--- src/rtl/s2m_fifo_drain_if.sv ---
// s2m_fifo_drain_if: PE FIFO read side plus master-memory write port of the s2m drain.
interface s2m_fifo_drain_if #(
  parameter int NUM_PE    = 4,
  parameter int DEPTH_PE  = 2,
  parameter int WIDTH_D   = 16,
  parameter int DEPTH_V_F = 16
);
  logic [NUM_PE-1:0]                     fifo_req_r;
  logic [NUM_PE-1:0]                     fifo_valid;
  logic [NUM_PE*(WIDTH_D+DEPTH_V_F)-1:0] fifo_r_data;
  logic                                  out_valid;
  logic                                  out_ready;
  logic [DEPTH_V_F-1:0]                  out_addr;
  logic [WIDTH_D-1:0]                    out_data;
  logic [DEPTH_PE-1:0]                   out_core;
  modport master (
    output fifo_req_r, out_valid, out_addr, out_data, out_core,
    input  fifo_valid, fifo_r_data, out_ready
  );
  modport slave (
    input  fifo_req_r, out_valid, out_addr, out_data, out_core,
    output fifo_valid, fifo_r_data, out_ready
  );
endinterface

--- src/rtl/s2m_fifo_drain.sv ---
// s2m_fifo_drain: round-robin reader of per-PE s2m FIFOs feeding a valid/ready write port.
module s2m_fifo_drain #(
  parameter int NUM_PE      = 4,
  parameter int DEPTH_PE    = 2,
  parameter int WIDTH_D     = 16,
  parameter int DEPTH_V_F   = 16,
  parameter int WAIT_CYCLES = 4
) (
  input logic              clk,
  input logic              reset,
  s2m_fifo_drain_if.master bus
);
  localparam int W = WIDTH_D + DEPTH_V_F;
  typedef enum logic [1:0] {SCAN, WAIT, OUT} state_t;
  state_t               state_q, state_d;
  logic [DEPTH_PE-1:0]  ptr_q, ptr_d, ptr_nxt;
  logic [7:0]           cnt_q, cnt_d;
  logic [NUM_PE-1:0]    req_q, req_d;
  logic                 valid_q, valid_d;
  logic [DEPTH_V_F-1:0] addr_q, addr_d;
  logic [WIDTH_D-1:0]   data_q, data_d;
  logic [DEPTH_PE-1:0]  core_q, core_d;
  logic [W-1:0]         entry;
  logic                 hit, timeout;
  assign entry   = bus.fifo_r_data[ptr_q*W +: W];
  assign hit     = bus.fifo_valid[ptr_q];
  assign timeout = cnt_q == 8'(WAIT_CYCLES - 1);
  assign ptr_nxt = (ptr_q == DEPTH_PE'(NUM_PE - 1)) ? '0 : ptr_q + DEPTH_PE'(1);
  always_ff @(posedge clk) begin
    if (reset) begin
      state_q <= SCAN;
      ptr_q   <= '0;
      cnt_q   <= '0;
      req_q   <= '0;
      valid_q <= 1'b0;
      addr_q  <= '0;
      data_q  <= '0;
      core_q  <= '0;
    end else begin
      state_q <= state_d;
      ptr_q   <= ptr_d;
      cnt_q   <= cnt_d;
      req_q   <= req_d;
      valid_q <= valid_d;
      addr_q  <= addr_d;
      data_q  <= data_d;
      core_q  <= core_d;
    end
  end
  always_comb begin
    state_d = state_q;
    case (state_q)
      SCAN:    state_d = WAIT;
      WAIT:    state_d = hit ? OUT : timeout ? SCAN : WAIT;
      OUT:     state_d = bus.out_ready ? SCAN : OUT;
      default: state_d = SCAN;
    endcase
  end
  // req is only set from SCAN, so it drops after the first WAIT cycle by default
  always_comb begin
    req_d   = '0;
    ptr_d   = ptr_q;
    cnt_d   = cnt_q;
    valid_d = valid_q;
    addr_d  = addr_q;
    data_d  = data_q;
    core_d  = core_q;
    if (state_q == SCAN) begin
      req_d = NUM_PE'(1) << ptr_q;
      cnt_d = '0;
    end
    if (state_q == WAIT) begin
      if (hit) begin
        valid_d = 1'b1;
        addr_d  = entry[W-1:WIDTH_D];
        data_d  = entry[WIDTH_D-1:0];
        core_d  = ptr_q;
      end else if (timeout) begin
        ptr_d = ptr_nxt;
      end else begin
        cnt_d = cnt_q + 8'd1;
      end
    end
    if (state_q == OUT && bus.out_ready) begin
      valid_d = 1'b0;
      ptr_d   = ptr_nxt;
    end
  end
  assign bus.fifo_req_r = req_q;
  assign bus.out_valid  = valid_q;
  assign bus.out_addr   = addr_q;
  assign bus.out_data   = data_q;
  assign bus.out_core   = core_q;
endmodule
--- src/flat_wrapper.sv ---
// flat-port wrapper written by rule: the top's interface ports become plain ports
module s2m_fifo_drain_flat 
#(
  parameter int NUM_PE      = 4,
  parameter int DEPTH_PE    = 2,
  parameter int WIDTH_D     = 16,
  parameter int DEPTH_V_F   = 16,
  parameter int WAIT_CYCLES = 4
)
  (clk, reset, bus_fifo_req_r, bus_out_valid, bus_out_addr, bus_out_data, bus_out_core, bus_fifo_valid, bus_fifo_r_data, bus_out_ready);
  s2m_fifo_drain_if #(.NUM_PE(NUM_PE), .DEPTH_PE(DEPTH_PE), .WIDTH_D(WIDTH_D), .DEPTH_V_F(DEPTH_V_F)) bus_i ();
  input logic clk;
  input logic reset;
  output wire logic [$bits(bus_i.fifo_req_r)-1:0] bus_fifo_req_r;
  output wire logic [$bits(bus_i.out_valid)-1:0] bus_out_valid;
  output wire logic [$bits(bus_i.out_addr)-1:0] bus_out_addr;
  output wire logic [$bits(bus_i.out_data)-1:0] bus_out_data;
  output wire logic [$bits(bus_i.out_core)-1:0] bus_out_core;
  input wire logic [$bits(bus_i.fifo_valid)-1:0] bus_fifo_valid;
  input wire logic [$bits(bus_i.fifo_r_data)-1:0] bus_fifo_r_data;
  input wire logic [$bits(bus_i.out_ready)-1:0] bus_out_ready;
  assign bus_fifo_req_r = bus_i.fifo_req_r;
  assign bus_out_valid = bus_i.out_valid;
  assign bus_out_addr = bus_i.out_addr;
  assign bus_out_data = bus_i.out_data;
  assign bus_out_core = bus_i.out_core;
  assign bus_i.fifo_valid = bus_fifo_valid;
  assign bus_i.fifo_r_data = bus_fifo_r_data;
  assign bus_i.out_ready = bus_out_ready;
  s2m_fifo_drain #(.NUM_PE(NUM_PE), .DEPTH_PE(DEPTH_PE), .WIDTH_D(WIDTH_D), .DEPTH_V_F(DEPTH_V_F), .WAIT_CYCLES(WAIT_CYCLES)) u_core (.clk(clk), .reset(reset), .bus(bus_i));
endmodule
--- config.mk ---
export PLATFORM = ihp-sg13g2
export DESIGN_NAME = s2m_fifo_drain_flat
export DESIGN_NICKNAME = d
export VERILOG_FILES = /design/src/rtl/s2m_fifo_drain_if.sv /design/src/rtl/s2m_fifo_drain.sv /design/src/flat_wrapper.sv
export SDC_FILE = /design/constraint.sdc
export NUM_CORES = 1
export LEC_CHECK = 0
export CORE_MARGIN = 20
export CORE_UTILIZATION = 44
export DETAILED_ROUTE_END_ITERATION = 8
export DONT_BUFFER_PORTS = 1
export GPL_TIMING_DRIVEN = 0
export SLEW_MARGIN = 5
export SYNTH_ARGS = -nofsm -noshare
export SYNTH_HDL_FRONTEND = slang
export SYNTH_SLANG_ARGS = --single-unit
--- constraint.sdc ---
create_clock -name clk -period 1.3 [get_ports clk]
set_clock_uncertainty 0.05 [all_clocks]
set_input_delay 0.26 -clock clk [delete_from_list [all_inputs] [get_ports clk]]
set_output_delay 0.26 -clock clk [all_outputs]
set_load 0.03 [all_outputs]
# == After elaboration in Yosys (flattened, before gate mapping) ==
# Index checks and enable logic that the tools add are counted.
# totals
ff_bits,51
# op_classes
muxes,15
bitwise_logic,1
n_shift,2
n_eq_ne,5
n_lt_le_gt_ge,1
n_reduce_logical,8
add_sub_neg,2
# ops
operator,n
indexed part select 128 x 8 -> 32 bit,1
2-to-1 mux 8 bit,4
2-to-1 mux 2 bit,7
adder 8 x 1 -> 8 bit (second input constant),1
equality test 8 x 2 -> 1 bit (second input constant),1
case mux 2 bit (3 select lines),1
equality test 2 bit (second input constant),2
nonzero test 2 bit,2
OR reduction 2 bit,2
left shift 1 x 2 -> 4 bit (first input constant),1
less-than comparator 2 x 3 -> 1 bit (second input constant),1
AND reduction 3 bit,1
adder 2 x 1 -> 2 bit (second input constant),1
binary-select mux 1 bit (select 2 bit),1
equality test 2 x 1 -> 1 bit (second input constant),1
zero test 2 bit,1
2-to-1 mux 1 bit,2
inequality test 2 bit (second input constant),1
AND reduction 2 bit,1
logical AND 1 bit,1
inverter 1 bit,1

# == Logic depth before layout (Yosys ltp) ==
# Gate-level depths: netlist of the first run.
# logic_depth
word_depth,6
mapped_depth,7

# == Least setup slack after synthesis of the first run ==
# Ideal clock, no wire load.
# synth_timing
path_kind,register to register
start,register u_core.ptr_q[0]
end,register u_core.cnt_q[3]
setup_ns,0.122
required_time_ns,1.128
period_less_slack_ns,1.122
stages_incl_launch_ff,6
arrival_time_ns,0.950
path_slack_ns,0.178
cell_sequence,dfrbpq_1 buf_8 mux4_1 nand2b_1 nor2_1 mux2_1
# synth_via
elab_chain_len,4
# synth_lines
item,line,text
from (decl),s2m_fifo_drain.sv:16,"logic [DEPTH_PE-1:0] ptr_q, ptr_d, ptr_nxt;"
from (signal assigned),s2m_fifo_drain.sv:41,ptr_q <= ptr_d;
binary-select mux 1 bit (select 2 bit),s2m_fifo_drain.sv:26,assign hit = bus.fifo_valid[ptr_q];
2-to-1 mux 1 bit (not written as such),s2m_fifo_drain.sv:26,
2-to-1 mux 8 bit,s2m_fifo_drain.sv:73,if (hit) begin
2-to-1 mux 8 bit,s2m_fifo_drain.sv:72,if (state_q == WAIT) begin
to (signal assigned),s2m_fifo_drain.sv:42,cnt_q <= cnt_d;
to (decl),s2m_fifo_drain.sv:17,"logic [7:0] cnt_q, cnt_d;"
# Every way passes these cells. The select of a mux whose other input is x is not followed.
# A chain may end at the register's enable or synchronous reset.

# == Worst setup path after layout of the first run ==
# layout_timing
start,register u_core.ptr_q[0]
end,"register u_core.addr_q[15], in the netlist u_core.bus.out_addr[15]"
# layout_via
elab_chain_len,3
elab_cells_between_ends,4
cone_classes,1 x shift; 2 x mux; 1 x reduce/logical
# layout_lines
item,line,text
branches (longest 3 deep; another with indexed part select 128 x 8 -> 32 bit),n/a,
to (signal assigned),s2m_fifo_drain.sv:45,addr_q <= addr_d;
to (decl),s2m_fifo_drain.sv:20,"logic [DEPTH_V_F-1:0] addr_q, addr_d;"
# Several ways; the timed one is not identified. The select of a mux whose other input is x is not followed.

==> key figures, run 1 <==
Outcome
  – Status: finished clean

Worst setup path
  – CP cell instances: buf_8 -> mux4_1 -> buf_8 -> and2_2 -> buf_8 -> buf_16 -> buf_16 -> nand2_2 -> a21oi_2
  – Most used cell along the critical path: buf_8
  – R2R Path Start: u_core.ptr_q[0]$_SDFFE_PP0P_
  – CP Capture Type: flip-flop
  – Critical path arrival: about 1300 ps
  – Critical Path Start Type: flip-flop
  – CP Data Required Time: around 1400 ps
  – Slowest cell on the critical path: mux4_1
  – Critical Path Fanout Max: 8
  – WS Path Type: flip-flop to flip-flop
  – Largest stage delay on the critical path: about 230 ps
  – Worst Setup SP: u_core.ptr_q[0]$_SDFFE_PP0P_

GRT
  – GRT overflow: 0
  – Vias in the first global route: ~2600
  – Busiest grt layer: Metal2
  – Initial antenna violation count: 0
  – GRT Overall Usage: 0.0789
  – GR Metal2 Demand/Resource: 0.203
  – Grt Metal3 use: 0.122
  – Metal4 Resource Use GR: 0
  – First-pass GRT wire length: ~21 mm
  – Maximum number of pins on one net before global-route repair: 9

Finish
  – Share of cells above drive strength 1: 0.381
  – Utilization after layout: 0.540
  – Final #Nets: 518
  – Inserted Diodes: 0
  – Commonest non-fill, non-tap cell in the layout: nand2_2
  – Most frequent cells in the layout: 60 x nand2_2, 51 x dfrbpq_1, 51 x tiehi, 33 x mux4_1, 31 x a21oi_2
  – Area grow syn2layout: 17.3%

Logic synthesis
  – Post-synth top area cell: dfrbpq_1
  – Compound-Gate Fraction of Synth Area: 0.0960
  – Mapped Cells: 290
  – #FFs+latches synth: 51
  – Mapped Area: 6140 um^2
  – Synth area leaders: dfrbpq_1 41%, mux4_1 20%, nand2_2 11%
  – Mean Syn Cell Area: approximately 21 um^2
  – Synth Warn #: 1
  – Largest family of logic cells by synthesized area: multiplexers
  – Mux contribution to synthesized area: 0.220
  – Yosys cell types: 33
  – Yosys top cell area share: 0.407
  – Post-synthesis simple-gate area fraction: 0.206
  – Register area share after synthesis: 0.407
  – Xor/xnor share of the synthesized area: 0.00709
  – Top FF cell, synth: dfrbpq_1

Placement
  – Number of port buffers: 0
  – Setup Slack @ Placement: -397 ps
  – RePlAce Congestion: roughly 0.58
  – Post-DP HPWL: between 10 and 15 mm

Clock network
  – CTS Buf Count: 9
  – CTS Buffer Depth: 2
  – Worst-skew pair later-pin latency: about 240 ps
  – # clock sinks: a little over 50
  – Root buf cell: buf_4
  – # hold bufs at CTS: 0
  – Clock-pin slew on the worst setup and hold paths: 50 ps
  – Htree depth: 3
  – CTS tree: built

STA
  – Final worst setup slack: 49.2 ps
  – RSZ-0062 raised after global routing: yes
  – Max-fanout violation count: 0
  – Max transition margin: 0.911
  – Min cycle time layout: 1250 ps
  – Worst Tran Pin Value: about 220 ps
  – Final cycle utilization of the critical path: 0.962
  – Slew Viols, Final: 0
  – Fmax: about 800 MHz
  – Setup TNS after final layout: 0 ps
  – Final hold vios: 0
  – Count of final setup violators: 0

Floorplanning
  – Die area: around 25000 um^2
  – Core Footprint: approximately 13000 um^2
  – Die H: between 150 and 200 um
  – Ports: ~170
  – Die W: roughly 160 um
  – Num rows: 30
  – Tap cells: 0
  – Initial Util: 0.460

Detailed routing
  – Final wirelength: around 15 mm
  – Vias: roughly 2400
  – Final ANT Viol Nets: 0
  – Via/cell ratio: 6.16
  – WL/cell: 37.8 um
  – First drt pass iteration count: 4
  – Drt drc: 0
  – DR iter-0 viols: 125

Power and ir drop
  – Power per cell area: 874 nW/um^2
  – Max VDD drop: about 12 mV
  – Leakage: 431 nW
  – Power, Total: roughly 0.0063 W

Worst hold path
  – HP Class: input pin to flip-flop
  – Min-delay src: bus_out_ready

Run
  – Max-cap violations: 0
[kinds of logic after synthesis]
kind of cell | count (synthesis)
other | 1
and+or+nand+nor | 126
buffers and inverters | 26
muxes | 38
DFF | 51
AOI/OAI and AO/OA | 45
xor gates and xnor gates | 3
[critical path, delay by kind of cell, from the launching register on]
family | cells | cell delay [ps]
buf+inv | 5 | 420
flops | 1 | 190
simple gates | 2 | 150
compound gates | 1 | 80
mux | 1 | 230
[worst paths after layout]
path | endpoint | slack, ps | cells past startpoint
max | u_core.bus.out_addr[15]$_SDFFE_PP0P_ | 50 | 9
min | u_core.state_q[1]$_SDFF_PP0_ | 110 | 2
max reg2reg | u_core.bus.out_addr[15]$_SDFFE_PP0P_ | 50 | 9
min reg2reg | u_core.cnt_q[6]$_SDFF_PP0_ | 270 | 2
[flip-flops by register name, indices dropped and copies added, names as in the netlist]
register and flops:
u_core.bus.out_addr 16, u_core.state_q 2, u_core.cnt_q 8, u_core.bus.out_data 16
u_core.ptr_q 2, u_core.bus.out_valid 1, u_core.bus.out_core 2, u_core.bus.fifo_req_r 4
[where the power goes]
part | internal, W | switching (W) | total, W
Sequential | 0.00252 | 0.000391 | 0.00291
Clock | 0.000267 | 0.000360 | 0.000628
Combinational | 0.00163 | 0.00112 | 0.00275
Total | 0.00442 | 0.00187 | 0.00629
[layer usage]
metal	vias up	wire, um
Metal5	-	0
Metal4	0	139
Metal3	31	6560
Metal2	1085	7880
Metal1	1261	-
[per-stage QoR]
| step | hold slack, ps | cell area (um^2) | instances |
|---|---|---|---|
| floorplan | 231 | 6500 | 340 |
| global placement | 252 | 6500 | 340 |
| detailed placement | 261 | 6660 | 361 |
| CTS | 97.6 | 7030 | 381 |
| global route | 98.3 | 7200 | 386 |
| finish | 111 | 7200 | 386 |
[cell usage after synthesis, drive strengths merged (3+ instances only)]
library cell  number
nand3              4
nor3               6
mux4              33
dfrbpq            51
nor2              13
inv                4
mux2               5
a21oi             38
and2               5
nand2b             5
buf               22
nand2             72
nor4               7
nor2b              5
a22oi              3
nand3b             3
[area by class of cell]
| cell class | instances | area, um^2 |
|---|---|---|
| timing repair buffer | 32 | 501 |
| clock inverter | 5 | 27.2 |
| multi-input combinational | 212 | 3280 |
| buffer | 22 | 372 |
| clock buffer | 9 | 131 |
| inverter | 4 | 21.8 |
| sequential | 51 | 2500 |
| tie | 51 | 370 |
| fill | 719 | 6130 |
[repair_timing]
item / in CTS / in global routing
pin swaps: 1 / 5
setup endpoints to repair: 41 / 38
gates resized for setup: 35 / 19
setup buffers: 6 / 5
Power figures use the tool's default switching activity.
==> inputs of run 2 (changes only) <==
- CTS_CLUSTER_SIZE: default -> 4
- GPL_TIMING_DRIVEN: 0 -> default
- SETUP_SLACK_MARGIN: default -> 0.05
==> run 2 against run 1 <==
  * Cell count down 5.7%
  * Via count down 7.2%
  * Sequential cell count is the same
  * Count of clock-buffer cells in the layout unchanged
  * Utilization fell by 4.5 points
  * Routed wire length fell by 11%
  * Non-clock buffer count down 22
  * Power fell by 9.7%
  * Fmax increased by 5.0%
  * Register-to-register slack improved by 60 ps
  * Cell area down 8.3%
  * Largest cell class unchanged
==> key figures, run 2 (same netlist as run 1, synthesis figures left out) <==
Clock network
  – Htree depth: 3
  – # hold bufs at CTS: 0
  – Worst-skew pair later-pin latency: between 200 and 250 ps
  – Post-CTS Setup Inserts: 0
  – # clock sinks: a little over 50
  – CTS tree: built
  – Root buf cell: buf_4
  – CTS Buffer Depth: 2
  – Clock-pin slew on the worst setup and hold paths: 50 ps
  – CTS Buf Count: 9

Detailed routing
  – Final ANT Viol Nets: 0
  – Final wirelength: between 10 and 15 mm
  – WL/cell: 35.7 um
  – Metal4 wire len: between 50 and 60 um
  – DR iter-0 viols: slightly below 90
  – Detail Route Metal3 WL: ~6.1 mm
  – Via/cell ratio: ~6
  – Top sig layer: Metal4
  – Vias: roughly 2200
  – Metal2 wire length: just under 7 mm
  – First drt pass iteration count: 4
  – Drt drc: 0

Worst hold path
  – HP Class: input pin to flip-flop
  – Min-delay src: reset

Worst setup path
  – CP Capture Type: flip-flop
  – Largest stage delay on the critical path: approximately 280 ps
  – CP bufs+invs: 1
  – Kind of cell adding the most delay to the critical path: multiplexers
  – Critical Path Fanout Max: 7
  – WS Path Type: flip-flop to flip-flop
  – CP Data Required Time: roughly 1400 ps
  – Critical path arrival: 1270 ps
  – R2R Path Start: u_core.ptr_q[0]$_SDFFE_PP0P_
  – Worst Setup SP: u_core.ptr_q[0]$_SDFFE_PP0P_
  – Critical Path Start Type: flip-flop
  – CP cell instances: mux4_1 -> buf_2 -> nor4_1 -> xnor2_1 -> nor2_1
  – Slowest cell on the critical path: mux4_1

STA
  – Final cycle utilization of the critical path: 0.916
  – Fmax: roughly 840 MHz
  – Hold slack: around 25 ps
  – Max-fanout violation count: 0
  – Slew Viols, Final: 0
  – Final hold vios: 0
  – Min cycle time layout: 1190 ps
  – Max transition margin: 0.909
  – RSZ-0062 raised after global routing: yes
  – Setup TNS after final layout: 0 ps
  – Worst Tran Pin Value: 227 ps
  – Count of final setup violators: 0

Finish
  – Fill cells: 759
  – Commonest non-fill, non-tap cell in the layout: nand2_2
  – Share of cells above drive strength 1: 0.324
  – Finished Layout Cells: 364
  – Inserted Diodes: 0
  – Final #Nets: a little under 500
  – Area grow syn2layout: 7.59%
  – Most frequent cells in the layout: 60 x nand2_2, 51 x dfrbpq_1, 51 x tiehi, 33 x mux4_1, 30 x a21oi_2

Power and ir drop
  – Power per cell area: 860 nW/um^2
  – Leakage: roughly 450 nW
  – Max VDD drop: 11.0 mV

Run
  – Max-cap violations: 0

GRT
  – First-pass GRT wire length: 18.3 mm
  – Vias in the first global route: approximately 2400
  – Maximum number of pins on one net before global-route repair: 48
  – GRT overflow: 0
  – GRT Overall Usage: 0.0687
  – Initial antenna violation count: 0

Placement
  – RePlAce Congestion: between 0.5 and 0.6
  – Placed Cells: 350
  – Post-DP HPWL: approximately 11 mm
  – Number of port buffers: 0

Floorplanning
  – Die W: between 150 and 200 um
  – Num rows: 30
  – Tap cells: 0
  – Die area: 25000 um^2
  – Core Footprint: 13300 um^2
  – Die H: ~160 um
  – Ports: roughly 170
  – Initial Util: 0.460

Outcome
  – Status: finished clean
-- run 2: cell types whose count changed in the layout (fill, tap and decap cells not counted), moves of 2 or more --
| cell | change |
|---|---|
| buf_16 | -6 |
| buf_1 | +2 |
| buf_2 | -6 |
| buf_4 | -3 |
| buf_8 | -9 |
-- run 2: final timing paths --
path | end | slack (ps) | cells after the start
max | u_core.cnt_q[4]$_SDFF_PP0_ | 110 | 5
min | u_core.bus.out_data[11]$_SDFFE_PP0P_ | 30 | 1
max reg2reg | u_core.cnt_q[4]$_SDFF_PP0_ | 110 | 5
min reg2reg | u_core.cnt_q[6]$_SDFF_PP0_ | 280 | 2
-- run 2: worst reg2reg max path, stage delays in order (launching register included) --
cell	delay (ps)
dfrbpq_1	220
mux4_1	280
buf_2	140
nor4_1	210
xnor2_1	140
nor2_1	50
-- run 2: layer usage --
layer,GRT usage,vias to the layer above
Metal1,-,1213
Metal2,0.168,973
Metal3,0.113,21
Metal4,0,0
Metal5,0,-
-- run 2: timing repair --
action / in CTS / in global routing
setup endpoints to repair: 0 / 23
resized for setup: 0 / 5
hold endpoints to repair: 0 / 0
-- run 2: layout make-up --
class | count | area, um^2 | area share
Tie cell | 51 | 370 | 0.0560
Multi-Input combinational cell | 212 | 3250 | 0.492
Inverter | 4 | 21.8 | 0.00330
Clock buffer | 9 | 131 | 0.0198
Sequential cell | 51 | 2500 | 0.378
Clock inverter | 5 | 27.2 | 0.00412
Timing Repair Buffer | 32 | 305 | 0.0461
-- run 2: where the power goes --
part           internal, W  switching, W  total [W]
clock             0.000267      0.000340   0.000607
sequential         0.00252      0.000391    0.00292
combinational      0.00121      0.000947    0.00216
-- run 2: stage by stage --
step / area (um^2) / utilization / power (W) / setup slack (ps)
2_1_floorplan: 6500 / - / 0.00487 / 178
3_3_place_gp: 6430 / 0.482 / 0.00510 / 75.3
3_5_place_dp: 6430 / 0.482 / 0.00512 / 93.9
4_1_cts: 6590 / 0.494 / 0.00574 / 84.8
5_1_grt: 6610 / 0.495 / 0.00596 / 24.5
6_report: 6610 / 0.495 / 0.00568 / 109
==> inputs of run 3 (changes only) <==
- CELL_PAD_IN_SITES_DETAIL_PLACEMENT: default -> 1
- CELL_PAD_IN_SITES_GLOBAL_PLACEMENT: default -> 1
- CORE_MARGIN: 20 -> default
- PLACE_DENSITY_LB_ADDON: default -> 0.1
- SLEW_MARGIN: 5 -> 10
==> run 3 against run 2 <==
  * Critical path depth fell by 1
  * Setup slack improved by 32 ps
  * Sequential power about the same
  * Die area shrank 6.2%
  * Cell area is 0.99% higher
  * Count of clock-buffer cells in the layout unchanged
  * Cell count down 0.27%
  * Utilization increased by 0.49 points
  * Fmax grew 2.8%
  * Critical path type unchanged
  * Largest cell class unchanged
  * Highest routed layer unchanged
==> key figures, run 3 (same netlist as run 1, synthesis figures left out) <==
Finish
  – Reg area: roughly 2500 um^2
  – Final #Nets: slightly below 500
  – Commonest non-fill, non-tap cell in the layout: nand2_2
  – Inserted Diodes: 0
  – Multi-input logic area: 3270 um^2
  – Fill cells: about 860
  – Share of cells above drive strength 1: 0.336
  – Area grow syn2layout: 8.66%
  – Most frequent cells in the layout: 60 x nand2_2, 51 x tiehi, 50 x dfrbpq_1, 33 x mux4_1, 31 x a21oi_2

Power and ir drop
  – Clk network pwr share: 0.109
  – Power per cell area: around 860 nW/um^2
  – Max VDD drop: ~6.7 mV
  – Logic gate share of total power: 0.385
  – Net Sw Frac: 0.298
  – Sw Pwr: ~0.0017 W
  – P_int: between 0.004 and 0.005 W
  – Leakage: approximately 420 nW
  – Sequential cell fraction of total power: 0.506
  – Power, Total: 0.00576 W

STA
  – Max transition margin: 0.886
  – Fmax: ~860 MHz
  – RSZ-0062 raised after global routing: no
  – Slew Viols, Final: 0
  – Max-fanout violation count: 0
  – Min cycle time layout: between 1000 and 1500 ps
  – Count of final setup violators: 0
  – Worst Tran Pin Value: between 200 and 300 ps
  – Setup TNS after final layout: 0 ps
  – Final cycle utilization of the critical path: 0.892
  – Final hold vios: 0

Detailed routing
  – First drt pass iteration count: 4
  – Vias: between 2000 and 2500
  – Detail Route Metal3 WL: 5.92 mm
  – WL/cell: 36.7 um
  – Via/cell ratio: between 6 and 7
  – Drt drc: 0
  – Final ANT Viol Nets: 0
  – Metal4 wire len: about 160 um
  – DR iter-0 viols: 83
  – Metal2 wire length: between 7 and 8 mm
  – Final wirelength: about 13 mm

Clock network
  – # clock sinks: 51
  – CTS Buffer Depth: 2
  – CTS tree: built
  – CTS Buf Count: 9
  – Htree depth: 3
  – # hold bufs at CTS: 0
  – Clock-pin slew on the worst setup and hold paths: 60 ps
  – Root buf cell: buf_4
  – Worst-skew pair later-pin latency: 240 ps

Floorplanning
  – Num rows: 30
  – Die area: between 20000 and 25000 um^2
  – Initial Util: 0.460
  – Ports: 174
  – Core Footprint: 13300 um^2
  – Die W: about 150 um
  – Die H: 153 um
  – Tap cells: 0

Worst setup path
  – Worst R2R Path Depth: 4
  – Largest stage delay on the critical path: ~260 ps
  – Most used cell along the critical path: or4_1
  – Critical path arrival: 1220 ps
  – CP cell instances: or4_1 -> or4_1 -> a221oi_1 -> nand3_1
  – Slowest cell on the critical path: or4_1
  – Critical Path Start Type: flip-flop
  – CP Capture Type: flip-flop
  – CP Data Required Time: between 1000 and 1500 ps
  – WS Path Type: flip-flop to flip-flop
  – Critical Path Fanout Max: 6

Worst hold path
  – HP Class: input pin to flip-flop
  – Hold Path Stages: 1

GRT
  – Initial antenna violation count: 0
  – Vias in the first global route: ~2600
  – GRT Overall Usage: 0.0773
  – Maximum number of pins on one net before global-route repair: 48
  – GRT overflow: 0
  – First-pass GRT wire length: roughly 20 mm

Placement
  – Number of port buffers: 0
  – Post-DP HPWL: approximately 11 mm
  – RePlAce Congestion: slightly below 0.6

Outcome
  – Status: finished clean

Run
  – Max-cap violations: 0
## run 3: changes by cell type in the layout (fill, tap and decap cells not counted), sizes merged
cell / previous run / this run
buf: 41 / 40
## run 3: worst paths after layout
check | slack (ps) | startpoint | endpoint
setup / recovery | 140 | u_core.cnt_q[5]$_SDFF_PP0_ | u_core.ptr_q[1]$_SDFFE_PP0P_
hold / removal | 20 | reset | u_core.state_q[1]$_SDFF_PP0_
setup reg to reg | 140 | u_core.cnt_q[5]$_SDFF_PP0_ | u_core.ptr_q[1]$_SDFFE_PP0P_
hold reg to reg | 280 | u_core.cnt_q[6]$_SDFF_PP0_ | u_core.cnt_q[6]$_SDFF_PP0_
## run 3: power groups by stage
stage	Combinational, W	Clock, W	Sequential, W
6_report	0.00222	0.000629	0.00291
4_1_cts	0.00223	0.000658	0.00293
2_1_floorplan	0.00200	0	0.00287
3_3_place_gp	0.00220	0	0.00295
3_5_place_dp	0.00221	0	0.00296
5_1_grt	0.00241	0.000716	0.00295
## run 3: metal layers
layer | GRT usage | share of wire | vias up
Metal3 | 0.123 | 0.44 | 30
Metal1 | - | - | 1212
Metal4 | 0 | 0.012 | 0
Metal2 | 0.195 | 0.54 | 1000
Metal5 | 0 | 0 | -
## run 3: cell type report
cell class	instances	share of cell area
Multi-Input combinational cell	212	0.490
Sequential cell	51	0.375
Clock inverter	5	0.00408
Tie cell	51	0.0555
Clock buffer	9	0.0196
Timing Repair Buffer	31	0.0525
Inverter	4	0.00326
## run 3: repair_timing
action	4_1_cts	5_1_grt
setup buffers	0	0
setup endpoints to repair	8	33
hold endpoints to repair	0	0
gates resized for setup	1	8
## run 3: worst max-delay path: cells and delay by family (launching register included)
kind / cells / cell delay [ps]
AO/OA/AOI/OAI: 1 / 170
AND/OR/NAND/NOR: 3 / 590
flip-flops: 1 / 220
## run 3: stage by stage
| stage | util | std cells | cell area [um^2] | setup WS [ps] | hold slack (ps) |
|---|---|---|---|---|---|
| finish | 0.500 | 363 | 6670 | 141 | 22.1 |
| global route | 0.500 | 363 | 6670 | 44.9 | 48.7 |
| CTS | 0.497 | 363 | 6630 | 66.4 | 28.5 |
| detailed placement | 0.485 | 349 | 6470 | 19.2 | 269 |
| global placement | 0.485 | 349 | 6470 | 45.2 | 263 |
| floorplan | - | 340 | 6500 | 178 | 231 |
